--- src/rtl/sticky_event_scheduler_pkg.sv ---
// Shared types and default sizing for the sticky event scheduler.
package sticky_event_scheduler_pkg;

  typedef enum logic {
    IDLE   = 1'b0,
    REPORT = 1'b1
  } sched_state_e;

  localparam int DEF_N_CH = 4;
  localparam int DEF_TS_W = 8;

endpackage

--- src/rtl/sticky_event_scheduler_sticky_ch.sv ---
// One channel: a sticky first-1 flag plus the timestamp captured when it was set.
module sticky_ch
  import sticky_event_scheduler_pkg::*;
#(
  parameter int TS_W = DEF_TS_W
) (
  input  logic            clk,
  input  logic            rst,
  input  logic            set_i,
  input  logic            clr_i,
  input  logic [TS_W-1:0] tcnt_i,
  output logic            sticky_o,
  output logic [TS_W-1:0] stamp_o
);

  logic            sticky_q, sticky_d;
  logic [TS_W-1:0] stamp_q, stamp_d;

  // A set coinciding with a clear starts a fresh event, so it wins and restamps.
  always_comb begin
    sticky_d = sticky_q;
    stamp_d  = stamp_q;
    if (set_i) begin
      sticky_d = 1'b1;
      if (!sticky_q || clr_i) begin
        stamp_d = tcnt_i;
      end
    end else if (clr_i) begin
      sticky_d = 1'b0;
    end
  end

  always_ff @(posedge clk or negedge rst) begin
    if (!rst) begin
      sticky_q <= 1'b0;
      stamp_q  <= '0;
    end else begin
      sticky_q <= sticky_d;
      stamp_q  <= stamp_d;
    end
  end

  assign sticky_o = sticky_q;
  assign stamp_o  = stamp_q;

endmodule

--- src/rtl/sticky_event_scheduler.sv ---
// Latches first-1 events per channel with a timestamp and reports them round-robin.
module sticky_event_scheduler
  import sticky_event_scheduler_pkg::*;
#(
  parameter int N_CH = DEF_N_CH,
  parameter int TS_W = DEF_TS_W
) (
  input  logic                    clk,
  input  logic                    rst,
  input  logic [N_CH-1:0]         ev_in,
  input  logic [N_CH-1:0]         enable,
  output logic [N_CH-1:0]         sticky,
  output logic                    any_sticky,
  output logic                    rpt_valid,
  input  logic                    rpt_ready,
  output logic [$clog2(N_CH)-1:0] rpt_ch,
  output logic [TS_W-1:0]         rpt_stamp,
  output sched_state_e            dbg_state
);

  localparam int CH_W = $clog2(N_CH);
  localparam int IW   = CH_W + 1;

  sched_state_e    state_q, state_d;
  logic [TS_W-1:0] tcnt_q;
  logic [CH_W-1:0] ptr_q, ptr_d;
  logic [CH_W-1:0] rpt_ch_q, rpt_ch_d;
  logic [TS_W-1:0] rpt_stamp_q, rpt_stamp_d;
  logic [CH_W-1:0] sel_ch;
  logic            sel_found;
  logic [IW-1:0]   rr_idx;
  logic            hs;
  logic [N_CH-1:0] set_v;
  logic [N_CH-1:0] clr_v;
  logic [TS_W-1:0] stamp_w [N_CH];

  // Report handshake: rpt_valid holds with stable rpt_ch/rpt_stamp until an
  // edge sees rpt_valid & rpt_ready; that edge consumes the report.
  assign hs    = (state_q == REPORT) && rpt_ready;
  assign set_v = ev_in & enable;

  for (genvar g = 0; g < N_CH; g++) begin : g_ch
    assign clr_v[g] = hs && (rpt_ch_q == CH_W'(g));

    sticky_ch #(
      .TS_W(TS_W)
    ) u_ch (
      .clk     (clk),
      .rst     (rst),
      .set_i   (set_v[g]),
      .clr_i   (clr_v[g]),
      .tcnt_i  (tcnt_q),
      .sticky_o(sticky[g]),
      .stamp_o (stamp_w[g])
    );
  end

  // Scan downward so the channel closest to ptr is the last one kept.
  always_comb begin
    sel_found = 1'b0;
    sel_ch    = '0;
    rr_idx    = '0;
    for (int k = N_CH - 1; k >= 0; k--) begin
      rr_idx = IW'(ptr_q) + IW'(k);
      if (rr_idx >= IW'(N_CH)) begin
        rr_idx = rr_idx - IW'(N_CH);
      end
      if (sticky[rr_idx[CH_W-1:0]]) begin
        sel_found = 1'b1;
        sel_ch    = rr_idx[CH_W-1:0];
      end
    end
  end

  always_comb begin
    state_d     = state_q;
    ptr_d       = ptr_q;
    rpt_ch_d    = rpt_ch_q;
    rpt_stamp_d = rpt_stamp_q;
    case (state_q)
      IDLE: begin
        if (sel_found) begin
          rpt_ch_d    = sel_ch;
          rpt_stamp_d = stamp_w[sel_ch];
          state_d     = REPORT;
        end
      end
      REPORT: begin
        if (rpt_ready) begin
          ptr_d   = (rpt_ch_q == CH_W'(N_CH - 1)) ? '0 : rpt_ch_q + CH_W'(1);
          state_d = IDLE;
        end
      end
      default: state_d = IDLE;
    endcase
  end

  always_ff @(posedge clk or negedge rst) begin
    if (!rst) begin
      state_q     <= IDLE;
      tcnt_q      <= '0;
      ptr_q       <= '0;
      rpt_ch_q    <= '0;
      rpt_stamp_q <= '0;
    end else begin
      state_q     <= state_d;
      tcnt_q      <= tcnt_q + TS_W'(1);
      ptr_q       <= ptr_d;
      rpt_ch_q    <= rpt_ch_d;
      rpt_stamp_q <= rpt_stamp_d;
    end
  end

  assign any_sticky = |sticky;
  assign rpt_valid  = (state_q == REPORT);
  assign rpt_ch     = rpt_ch_q;
  assign rpt_stamp  = rpt_stamp_q;
  assign dbg_state  = state_q;

endmodule

--- config.mk ---
export PLATFORM = ihp-sg13g2
export DESIGN_NAME = sticky_event_scheduler
export DESIGN_NICKNAME = d
export VERILOG_FILES = /design/src/rtl/sticky_event_scheduler_pkg.sv /design/src/rtl/sticky_event_scheduler_sticky_ch.sv /design/src/rtl/sticky_event_scheduler.sv
export SDC_FILE = /design/constraint.sdc
export NUM_CORES = 1
export LEC_CHECK = 0
export ABC_AREA = 0
export ABC_CLOCK_PERIOD_IN_PS = 2640
export BUFFER_PORTS_ARGS = -buffer_cell sg13g2_buf_2
export CORE_UTILIZATION = 61
export CTS_CLUSTER_DIAMETER = 100
export DETAILED_ROUTE_END_ITERATION = 10
export HOLD_SLACK_MARGIN = 0.05
export PLACE_DENSITY = 0.85
export SYNTH_ARGS = -nofsm -noshare
export SYNTH_HDL_FRONTEND = slang
export SYNTH_HIERARCHICAL = 1
export SYNTH_SLANG_ARGS = --single-unit
--- constraint.sdc ---
create_clock -name clk -period 2.64 [get_ports clk]
set_clock_uncertainty 0.05 [all_clocks]
set_input_delay 0.264 -clock clk [delete_from_list [all_inputs] [get_ports clk]]
set_output_delay 0.264 -clock clk [all_outputs]
set_load 0.02 [all_outputs]
==> impl_results.md, run 1 <==
- Metal4 WL: around 270 um
- TritonCTS Buffers: 17
- Io pins: 28
- Row Count: 22
- Tap cell count: 0
- Detailed Routing Iterations Pass 1: 4
- # clock sinks: between 50 and 60
- Initial antenna violation count: 0
- Fin. Hold Viols: 0
- RSZ-0062 raised after global routing: false
- Critical Path, Cell by Cell: nand2b_1 -> nand3_1 -> nand3_1 -> buf_1 -> a22oi_1 -> a221oi_1
- Worst-Skew Late Latency: approximately 0.32 ns
- Final TNS setup: 0 ns
- Fillers: 284
- DR iter-0 viols: 115
- CP Max Fanout: 7
- Nets: 280
- Dominant cell type by area after synthesis: dfrbpq_1
- Root Buffer: buf_4
- CTS Buffer Depth: 2
- Max-slew violations: 0
- Netlist Area Pre-Place: roughly 4700 sq um
- Post-cts resize count: 0
- Setup violations, final: 0
- DRT Wirelength: about 7.5 mm
- Layout area overhead: 14.77%
- Max_cap viols: 0
- Worst R2R End: rpt_stamp[7]
- Multi-input gate area: around 1700 sq um
- Syn avg cell area: roughly 22 sq um
- Die Area: approximately 15000 sq um
- Reg2Reg Depth: 6
- Slew HR: 81.36%
- HPWL Detailed: between 5 and 6 mm
- Synth top area cells: dfrbpq_1, mux2_1, a221oi_1, and2_1, a22oi_1
- Finished Core Util: approximately 74%
- Max stage delay cell, worst path: nand3_1
- CP top delay family: simple AND/OR/NAND/NOR gates
- Via count: around 1800
- Storage element area: around 2800 sq um
- Fraction of layout cells with a size suffix above 1: between 10% and 20%
- Starting density of the core: between 60% and 70%
- Ys Warns: 7
- Part of the cycle the worst path needs: a little over half
- PD cells: about 570 nW/um^2
- CP Capture Type: flip-flop
- Post-synthesis sequential area ratio: between 50% and 60%
- Number of global-route vias before repair: ~1800
- CP Data Required Time: 2.77 ns
- Critical Path AT: between 1.5 and 2 ns
- Horiz. Die Dim: approximately 120 um
- Lkg Pwr: between 150 and 200 nW
- CTS H-Tree Depth: 4
- Register bit total from synthesis: 57
- Maximum cell stage delay along the critical path: ~0.24 ns
- Worst path bufs/invs: 1
- CTS tree: done
- Synth cell types: 27
- Residual DRC: 0
- Port bufs: 27
- Core area: around 7200 sq um
- Gr usage total: under 10%
- Final GP Congestion: 0.4715
- Failing checks: fanout limit
- Post-DR wirelength/cell: approximately 27 um
- Fmax: 706.3 MHz
- Startpoint Class: flip-flop
- Hold Crit Class: in -> async
- Outcome: complete, but fails checks
- ANT cells: 0
- Die height: 122.6 um
- VDD IR max: between 0.002 and 0.003 V
- Largest net degree at the start of global routing: 17
- Crit path time final: 1.416 ns
- Via/cell ratio: between 6 and 7
- WS Path Type: reg -> reg
- Clock slew at reported path FFs: approximately 0.03 ns
- Wire length on Metal2: 4.049 mm
- Post-DRT Antenna Nets: 0
- Critical R2R Launch: ptr_q[1]
- Share of the synthesized area in the top cell type: between 50% and 60%
- Cells after synthesis: around 220
- Metal3 wire length: about 3.1 mm
- Reg2Reg Setup Slack: ~1.2 ns
- Congestion Overflow GR: 0
- Max-fanout violation count: 1
- CP dominant cell by count: nand3_1
- Synthesized net count: around 230
- First-pass GRT wire length: between 10 and 15 mm
- Tightest Pin Transition: 0.4674 ns
[worst max path at each step]
stage,cells after the start,from,to
finish,6,ptr_q[1],rpt_stamp[7]
floorplan,8,g_ch[1].u_ch/sticky_o,rpt_stamp[0]
global route,6,ptr_q[1],rpt_stamp[7]
detailed placement,6,ptr_q[1],rpt_stamp[0]
global placement,6,ptr_q[1],rpt_stamp[5]
CTS,6,ptr_q[1],rpt_stamp[7]
[where the power goes]
| group | total, mW | internal (mW) | switching, mW |
|---|---|---|---|
| combinational | 0.675 | 0.323 | 0.352 |
| sequential | 1.67 | 1.54 | 0.131 |
| clock | 0.712 | 0.463 | 0.249 |
[per-stage QoR]
step	hold slack (ns)	setup WS, ns	cells	instance area, sq um	total power, mW
after global placement	0.2387	1.320	249	4926	2.325
after global routing	0.1065	1.112	274	5372	3.200
after CTS	0.1130	1.249	274	5372	3.077
after floorplan	0.2390	1.498	215	4681	2.185
after detailed placement	0.2418	1.270	249	4926	2.353
final	0.1250	1.224	274	5372	3.059
[routing by layer]
| metal | part of all wire (%) | vias up | GRT usage (%) |
|---|---|---|---|
| Metal4 | 3.6 | 0 | 0 |
| Metal3 | 42 | 56 | 10.84 |
| Metal1 | - | 916 | - |
| Metal5 | 0 | - | 0 |
| Metal2 | 54 | 786 | 19.07 |
[flip-flops by register name, summed over array words and instances (netlist names)]
signal / cells
tcnt_q: 8
g_ch.u_ch/stamp_o: 32
rpt_ch: 2
rpt_stamp: 8
ptr_q: 2
g_ch.u_ch/sticky_o: 4
dbg_state: 1
[synthesized netlist by cell type]
master	n
nor3_1	2
o21ai_1	2
xnor2_1	5
buf_8	2
and2_1	22
a21o_1	2
inv_1	15
dfrbpq_1	57
nand2b_1	7
mux2_1	32
a22oi_1	8
nor2_1	6
buf_1	3
a221oi_1	17
buf_4	2
or2_1	1
nand2b_2	4
nand2_2	4
nor4_2	1
xor2_1	3
a21oi_1	3
nand2_1	7
buf_2	2
nand3_1	5
nor3_2	1
nor2b_1	1
nand4_1	1
[cell usage in the layout (no fill, tap or decap)]
cell	count
nor4_2	1
mux2_1	32
dlygate4sd3_1	1
nor3_2	1
xor2_1	3
a22oi_1	8
nand2b_2	4
nor2_1	6
a21o_1	2
nand2b_1	7
inv_1	22
buf_8	16
dfrbpq_1	57
o21ai_1	2
buf_2	27
and2_1	22
nand2_2	4
nand4_1	1
buf_4	1
a221oi_1	17
nor2b_1	1
xnor2_1	5
nor3_1	2
or2_1	1
nand2_1	7
nand3_1	5
buf_1	16
a21oi_1	3
[repair_timing]
item                      CTS  global route
setup buffers               0             0
hold endpoints to repair    1             0
hold buffers                1             0
[kinds of logic (layout without fill, tap and decap cells)]
group / count (synthesis) / after routing / share of synthesized area, %
simple gates: 62 / 62 / 12.60
compound gates: 32 / 32 / 8.638
flops: 57 / 57 / 59.66
buf+inv: 24 / 83 / 4.225
mux: 32 / 32 / 12.40
xor+xnor: 8 / 8 / 2.481
[layout make-up]
cell class / count / area share, %
sequential: 57 / 51.98
multi-input combinational: 134 / 31.48
clock buffer: 17 / 7.295
timing repair buffer: 44 / 7.025
inverter: 15 / 1.520
clock inverter: 7 / 0.7092
Power figures use the tool's default switching activity.
==> run 2, diff against run 1 <==
--- a/config.mk
+++ b/config.mk
@@ -6,13 +6,13 @@
 export NUM_CORES = 1
 export LEC_CHECK = 0
 export ABC_AREA = 0
-export ABC_CLOCK_PERIOD_IN_PS = 2640
+export ABC_CLOCK_PERIOD_IN_PS = 1200
 export BUFFER_PORTS_ARGS = -buffer_cell sg13g2_buf_2
-export CORE_UTILIZATION = 61
+export CORE_UTILIZATION = 52
 export CTS_CLUSTER_DIAMETER = 100
 export DETAILED_ROUTE_END_ITERATION = 10
 export HOLD_SLACK_MARGIN = 0.05
-export PLACE_DENSITY = 0.85
+export PLACE_DENSITY = 0.77
 export SYNTH_ARGS = -nofsm -noshare
 export SYNTH_HDL_FRONTEND = slang
 export SYNTH_HIERARCHICAL = 1
==> constraint.sdc (replaced) <==
create_clock -name clk -period 1.2 [get_ports clk]
set_clock_uncertainty 0.05 [all_clocks]
set_input_delay 0.12 -clock clk [delete_from_list [all_inputs] [get_ports clk]]
set_output_delay 0.12 -clock clk [all_outputs]
set_load 0.02 [all_outputs]
==> impl_results.md, run 2 (same netlist as run 1, synthesis figures left out) <==
- Via/cell ratio: 6.333 (-1.3%)
- ANT cells: 0 (unchanged)
- Die Area: 16870 sq um (+12%)
- Final GP Congestion: 0.4543 (-3.6%)
- Most frequent cells in the layout: dfrbpq_1, mux2_1, buf_2
- TritonCTS Buffers: 17 (unchanged)
- PD cells: 1202 nW/um^2 (+110%)
- Post-DR wirelength/cell: 28.57 um (+5.0%)
- Root Buffer: buf_4
- CP Capture Type: flip-flop
- CTS H-Tree Depth: 4 (unchanged)
- Post-DRT Antenna Nets: 0 (unchanged)
- Initial antenna violation count: 0 (unchanged)
- Most common cell after layout, fill and taps aside: dfrbpq_1
- Total power: 6.994 mW (+130%)
- Largest net degree at the start of global routing: 17 (unchanged)
- DRT Wirelength: 8.743 mm (+17%)
- Tap cell count: 0 (unchanged)
- Die height: 129.9 um (+5.9%)
- Worst-Skew Late Latency: 0.33 ns (about the same)
- Place WS: 0.04531 ns (-1.225 ns)
- Max reg flops: 32 (unchanged)
- CP Max Fanout: 8 (+1)
- Congestion Overflow GR: 0 (unchanged)
- HPWL Detailed: 5.552 mm (+4.1%)
- Max-fanout violation count: 1 (unchanged)
- Io pins: 28 (unchanged)
- Hold Crit Class: in -> reg
- Row Count: 24 (+9.1%)
- Hold Path Origin: enable[1]
- CTS tree: done
- Worst Setup SP: ptr_q[1]
- Critical Path AT: 1.34 ns (-0.20 ns)
- Tightest Pin Transition: 0.2195 ns (-0.2479 ns)
- Clock slew at reported path FFs: 0.03 ns (about the same)
- Layout area overhead: 24.30%
- # clock sinks: 57 (unchanged)
- Port bufs: 27 (unchanged)
- Nets: 312 (+11%)
- First-pass GRT wire length: 13.31 mm (+12%)
- Worst hold slack: 0.1641 ns (+0.03917 ns)
- RSZ-0062 raised after global routing: true
- Detailed Routing Iterations Pass 1: 4 (unchanged)
- Lkg Pwr: 222.7 nW (+40%)
- Startpoint Class: flip-flop
- Horiz. Die Dim: 129.9 um (+5.9%)
- CP Data Required Time: 1.34 ns (-1.43 ns)
- Final TNS setup: -0.00009415 ns (-0.00009415 ns)
- Worst setup margin: -0.00009415 ns (-1.224 ns)
- Part of the cycle the worst path needs: 100.0% (+46 points)
- Outcome: complete, but fails checks
- Fin. Hold Viols: 0 (unchanged)
- Fmax: 833.3 MHz (+18%)
- CTS Buffer Depth: 2 (unchanged)
- Fraction of layout cells with a size suffix above 1: 22.88% (+3.2 points)
- Setup violations, final: 1 (+1)
- Crit path time final: 1.200 ns (-0.2158 ns)
- Slew HR: 91.25% (+9.9 points)
- VDD IR max: 0.006401 V (+130%)
- Gr usage total: 7.326% (+0.11 points)
- Starting density of the core: 54.57% (-10 points)
- Number of global-route vias before repair: 1954 (+11%)
- Failing checks: fanout limit, setup timing
- Via count: 1938 (+10%)
- Core area: 8578 sq um (+19%)
- Max_cap viols: 0 (unchanged)
- Finished Core Util: 67.83% (-6.5 points)
- DR iter-0 viols: 180 (+57%)
- WS Path Type: reg -> reg
- Max-slew violations: 0 (unchanged)
- Residual DRC: 0 (unchanged)
- Critical R2R Launch: ptr_q[1]
## run 2: changes by cell type in the layout (fill, tap and decap cells not counted), sizes merged
cell         change
dlygate4sd3      +9
buf             +23
## run 2: worst paths after layout
check,endpoint,slack (ns),depth (start not counted)
setup / recovery,rpt_stamp[0],-0.00009,6
hold / removal,g_ch[1].u_ch/stamp_o[7],0.16,5
setup reg to reg,rpt_stamp[0],-0.00009,6
hold reg to reg,rpt_stamp[1],0.25,2
max in group asynchronous,g_ch[3].u_ch/sticky_o,0.43,4
min in group asynchronous,rpt_stamp[0],0.38,2
## run 2: where the power goes
group | switching [mW] | internal (mW) | total [mW]
clock | 0.559 | 1.02 | 1.58
combinational | 0.854 | 0.879 | 1.73
sequential | 0.283 | 3.40 | 3.68
## run 2: through the flow
| stage | cell area [sq um] | cells |
|---|---|---|
| after floorplan | 4681 | 215 |
| after global placement | 5115 | 265 |
| after detailed placement | 5115 | 265 |
| after CTS | 5708 | 299 |
| after global routing | 5819 | 306 |
| final | 5819 | 306 |
## run 2: critical path: stages, from the launching register on
cell and delay, ns:
dfrbpq_2 0.21, nand2b_1 0.08, nand3_1 0.19, nand3_1 0.17, buf_4 0.16, a22oi_1 0.08, a221oi_1 0.13
## run 2: cell type report
class / instances / area [sq um]
sequential: 57 / 2798
fill: 371 / 2760
multi-input combinational: 134 / 1691
timing repair buffer: 76 / 818.3
clock buffer: 17 / 391.9
inverter: 15 / 81.65
clock inverter: 7 / 38.10
## run 2: layer usage
| metal | vias to the layer above | GRT usage, % | wire (um) |
|---|---|---|---|
| Metal3 | 65 | 10.41 | 3382 |
| Metal2 | 880 | 20.18 | 4968 |
| Metal5 | - | 0 | 0 |
| Metal4 | 0 | 0 | 392 |
| Metal1 | 993 | - | - |
## run 2: what timing repair did
| action | in CTS | in global routing |
|---|---|---|
| setup buffers | 0 | 7 |
| hold buffers | 10 | 0 |
| setup endpoints to repair | 0 | 20 |
| gates resized for setup | 0 | 7 |
| hold endpoints to repair | 11 | 0 |
==> run 3, diff against run 2 <==
--- a/config.mk
+++ b/config.mk
@@ -6,13 +6,13 @@
 export NUM_CORES = 1
 export LEC_CHECK = 0
 export ABC_AREA = 0
-export ABC_CLOCK_PERIOD_IN_PS = 1200
+export ABC_CLOCK_PERIOD_IN_PS = 1500
 export BUFFER_PORTS_ARGS = -buffer_cell sg13g2_buf_2
-export CORE_UTILIZATION = 52
+export CORE_UTILIZATION = 61
 export CTS_CLUSTER_DIAMETER = 100
 export DETAILED_ROUTE_END_ITERATION = 10
 export HOLD_SLACK_MARGIN = 0.05
-export PLACE_DENSITY = 0.77
+export PLACE_DENSITY = 0.85
 export SYNTH_ARGS = -nofsm -noshare
 export SYNTH_HDL_FRONTEND = slang
 export SYNTH_HIERARCHICAL = 1
==> constraint.sdc (replaced) <==
create_clock -name clk -period 1.5 [get_ports clk]
set_clock_uncertainty 0.05 [all_clocks]
set_input_delay 0.15 -clock clk [delete_from_list [all_inputs] [get_ports clk]]
set_output_delay 0.15 -clock clk [all_outputs]
set_load 0.02 [all_outputs]
==> impl_results.md, run 3 (same netlist as run 1, synthesis figures left out) <==
- Worst R2R End: rpt_stamp[3]
- CTS H-Tree Depth: 4 (unchanged)
- Crit path to: rpt_stamp[3]
- Root Buffer: buf_4
- Tightest Pin Transition: 0.2440 ns (+0.02454 ns)
- Slew HR: 90.27% (-0.98 points)
- HPWL Detailed: 5.607 mm (+0.99%)
- ANT cells: 0 (unchanged)
- GR Layer Usage Metal2: 20.42% (+0.24 points)
- Worst Setup SP: ptr_q[1]
- Lkg Pwr: 146.8 nW (-34%)
- # clock sinks: 57 (unchanged)
- Nets: 299 (-4.2%)
- Port bufs: 27 (unchanged)
- Starting density of the core: 64.79% (+10 points)
- Die Area: 15030 sq um (-11%)
- Horiz. Die Dim: 122.6 um (-5.6%)
- CP Capture Type: flip-flop
- Layout area overhead: 19.38%
- Metal3 Resource Use GR: 11.07% (+0.66 points)
- TritonCTS Buffers: 17 (unchanged)
- Reg2Reg Setup Slack: 0.14 ns (+0.14 ns)
- Final GP Congestion: 0.4640 (+2.1%)
- Gr usage total: 7.608% (+0.28 points)
- Via count: 1890 (-2.5%)
- DR iter-0 viols: 164 (-8.9%)
- Critical R2R Launch: ptr_q[1]
- VDD IR max: 0.006820 V (+6.5%)
- Outcome: complete, but fails checks
- Worst-Skew Late Latency: 0.33 ns (about the same)
- Residual DRC: 0 (unchanged)
- Post-DRT Antenna Nets: 0 (unchanged)
- Congestion Overflow GR: 0 (unchanged)
- Grt Metal4 use: 0.1536% (+0.15 points)
- Reg2Reg Depth: 7 (+1)
- Detailed Routing Iterations Pass 1: 4 (unchanged)
- Failing checks: fanout limit
- Cell Count, Final, Fillers Out: 293 (-4.2%)
- Setup violations, final: 0 (-1)
- Row Count: 22 (-8.3%)
- Tap cell count: 0 (unchanged)
- Most common cell after layout, fill and taps aside: dfrbpq_1
- Clock slew at reported path FFs: 0.03 ns (about the same)
- Crit path time final: 1.363 ns (+0.1627 ns)
- Max-slew violations: 0 (unchanged)
- CTS tree: done
- GR peak layer: Metal2
- Io pins: 28 (unchanged)
- CTS Buffer Depth: 2 (unchanged)
- Fin. Hold Viols: 0 (unchanged)
- Most frequent cells in the layout: dfrbpq_1, mux2_1, buf_2
- PD cells: 982.0 nW/um^2 (-18%)
- CP Max Fanout: 6 (-2)
- Fmax: 733.8 MHz (-12%)
- Post-DR wirelength/cell: 27.31 um (-4.4%)
- DRT Wirelength: 8.002 mm (-8.5%)
- WS Path Type: reg -> reg
- CP Data Required Time: 1.62 ns (+0.28 ns)
- Startpoint Class: flip-flop
- Largest net degree at the start of global routing: 17 (unchanged)
- First-pass GRT wire length: 12.74 mm (-4.3%)
- Critical Path AT: 1.48 ns (+0.14 ns)
- Die height: 122.6 um (-5.6%)
- Core area: 7225 sq um (-16%)
- DP Cell Count: 256 (-3.4%)
- Hold Crit Class: in -> async
- Part of the cycle the worst path needs: 90.85% (-9.2 points)
- Max_cap viols: 0 (unchanged)
- Total power: 5.488 mW (-22%)
- Fillers: 280 (-25%)
- RSZ-0062 raised after global routing: false
- Initial antenna violation count: 0 (unchanged)
- Via/cell ratio: 6.451 (+1.9%)
- Fraction of layout cells with a size suffix above 1: 19.45% (-3.4 points)
- Final TNS setup: 0 ns (+0.00009415 ns)
- Number of global-route vias before repair: 1892 (-3.2%)
- Max reg flops: 32 (unchanged)
- Max-fanout violation count: 1 (unchanged)
==> run 3: worst min-delay path by stage <==
stage,slack (ns),startpoint,end
finish,0.13,rst,g_ch[2].u_ch/stamp_o[3]
CTS,0.14,rst,g_ch[2].u_ch/stamp_o[3]
global route,0.12,rst,g_ch[2].u_ch/stamp_o[3]
detailed placement,0.25,rpt_stamp[5],rpt_stamp[5]
global placement,0.24,rpt_stamp[6],rpt_stamp[6]
floorplan,0.18,rpt_ready,dbg_state
==> run 3: where the power goes <==
| group | switching (mW) | internal [mW] | total, mW |
|---|---|---|---|
| registers | 0.239 | 2.71 | 2.95 |
| clock network | 0.446 | 0.815 | 1.26 |
| logic | 0.652 | 0.622 | 1.27 |
| total | 1.34 | 4.15 | 5.49 |
==> run 3: cell type report <==
class,instances,area [sq um],share of cell area [%]
multi-input combinational,134,1691,30.26
sequential,57,2792,49.97
inverter,15,81.65,1.461
clock buffer,17,391.9,7.013
clock inverter,7,38.10,0.6818
timing repair buffer,63,593.3,10.62
==> run 3: layer usage <==
| metal | vias to the layer above | routed length, um |
|---|---|---|
| Metal1 | 957 | - |
| Metal2 | 859 | 4434 |
| Metal3 | 72 | 3173 |
| Metal5 | - | 18 |
| Metal4 | 2 | 375 |
==> run 3: through the flow <==
step           setup WS (ns)  cell area, sq um  util [%]  hold WS, ns
2_1_floorplan         0.3579              4681         -       0.1771
3_3_place_gp          0.2735              4981     68.94       0.2424
3_5_place_dp          0.1819              4981     68.94       0.2545
4_1_cts               0.1592              5558     76.92       0.1363
5_1_grt              0.02985              5588     77.35       0.1153
6_report              0.1372              5588     77.35       0.1287
==> run 3: critical path, stage by stage, from the launching register on <==
cell,delay (ns)
dfrbpq_1,0.22
nand2b_1,0.09
nand3_1,0.22
nand3_1,0.10
buf_2,0.12
buf_1,0.14
a22oi_1,0.10
a221oi_1,0.17
==> run 3: timing repair <==
action,in CTS,in global routing
endpoints found under the hold margin,6,0
gates resized for setup,0,0
endpoints found under the setup margin,0,1
setup buffers,0,4
hold buffers,9,0
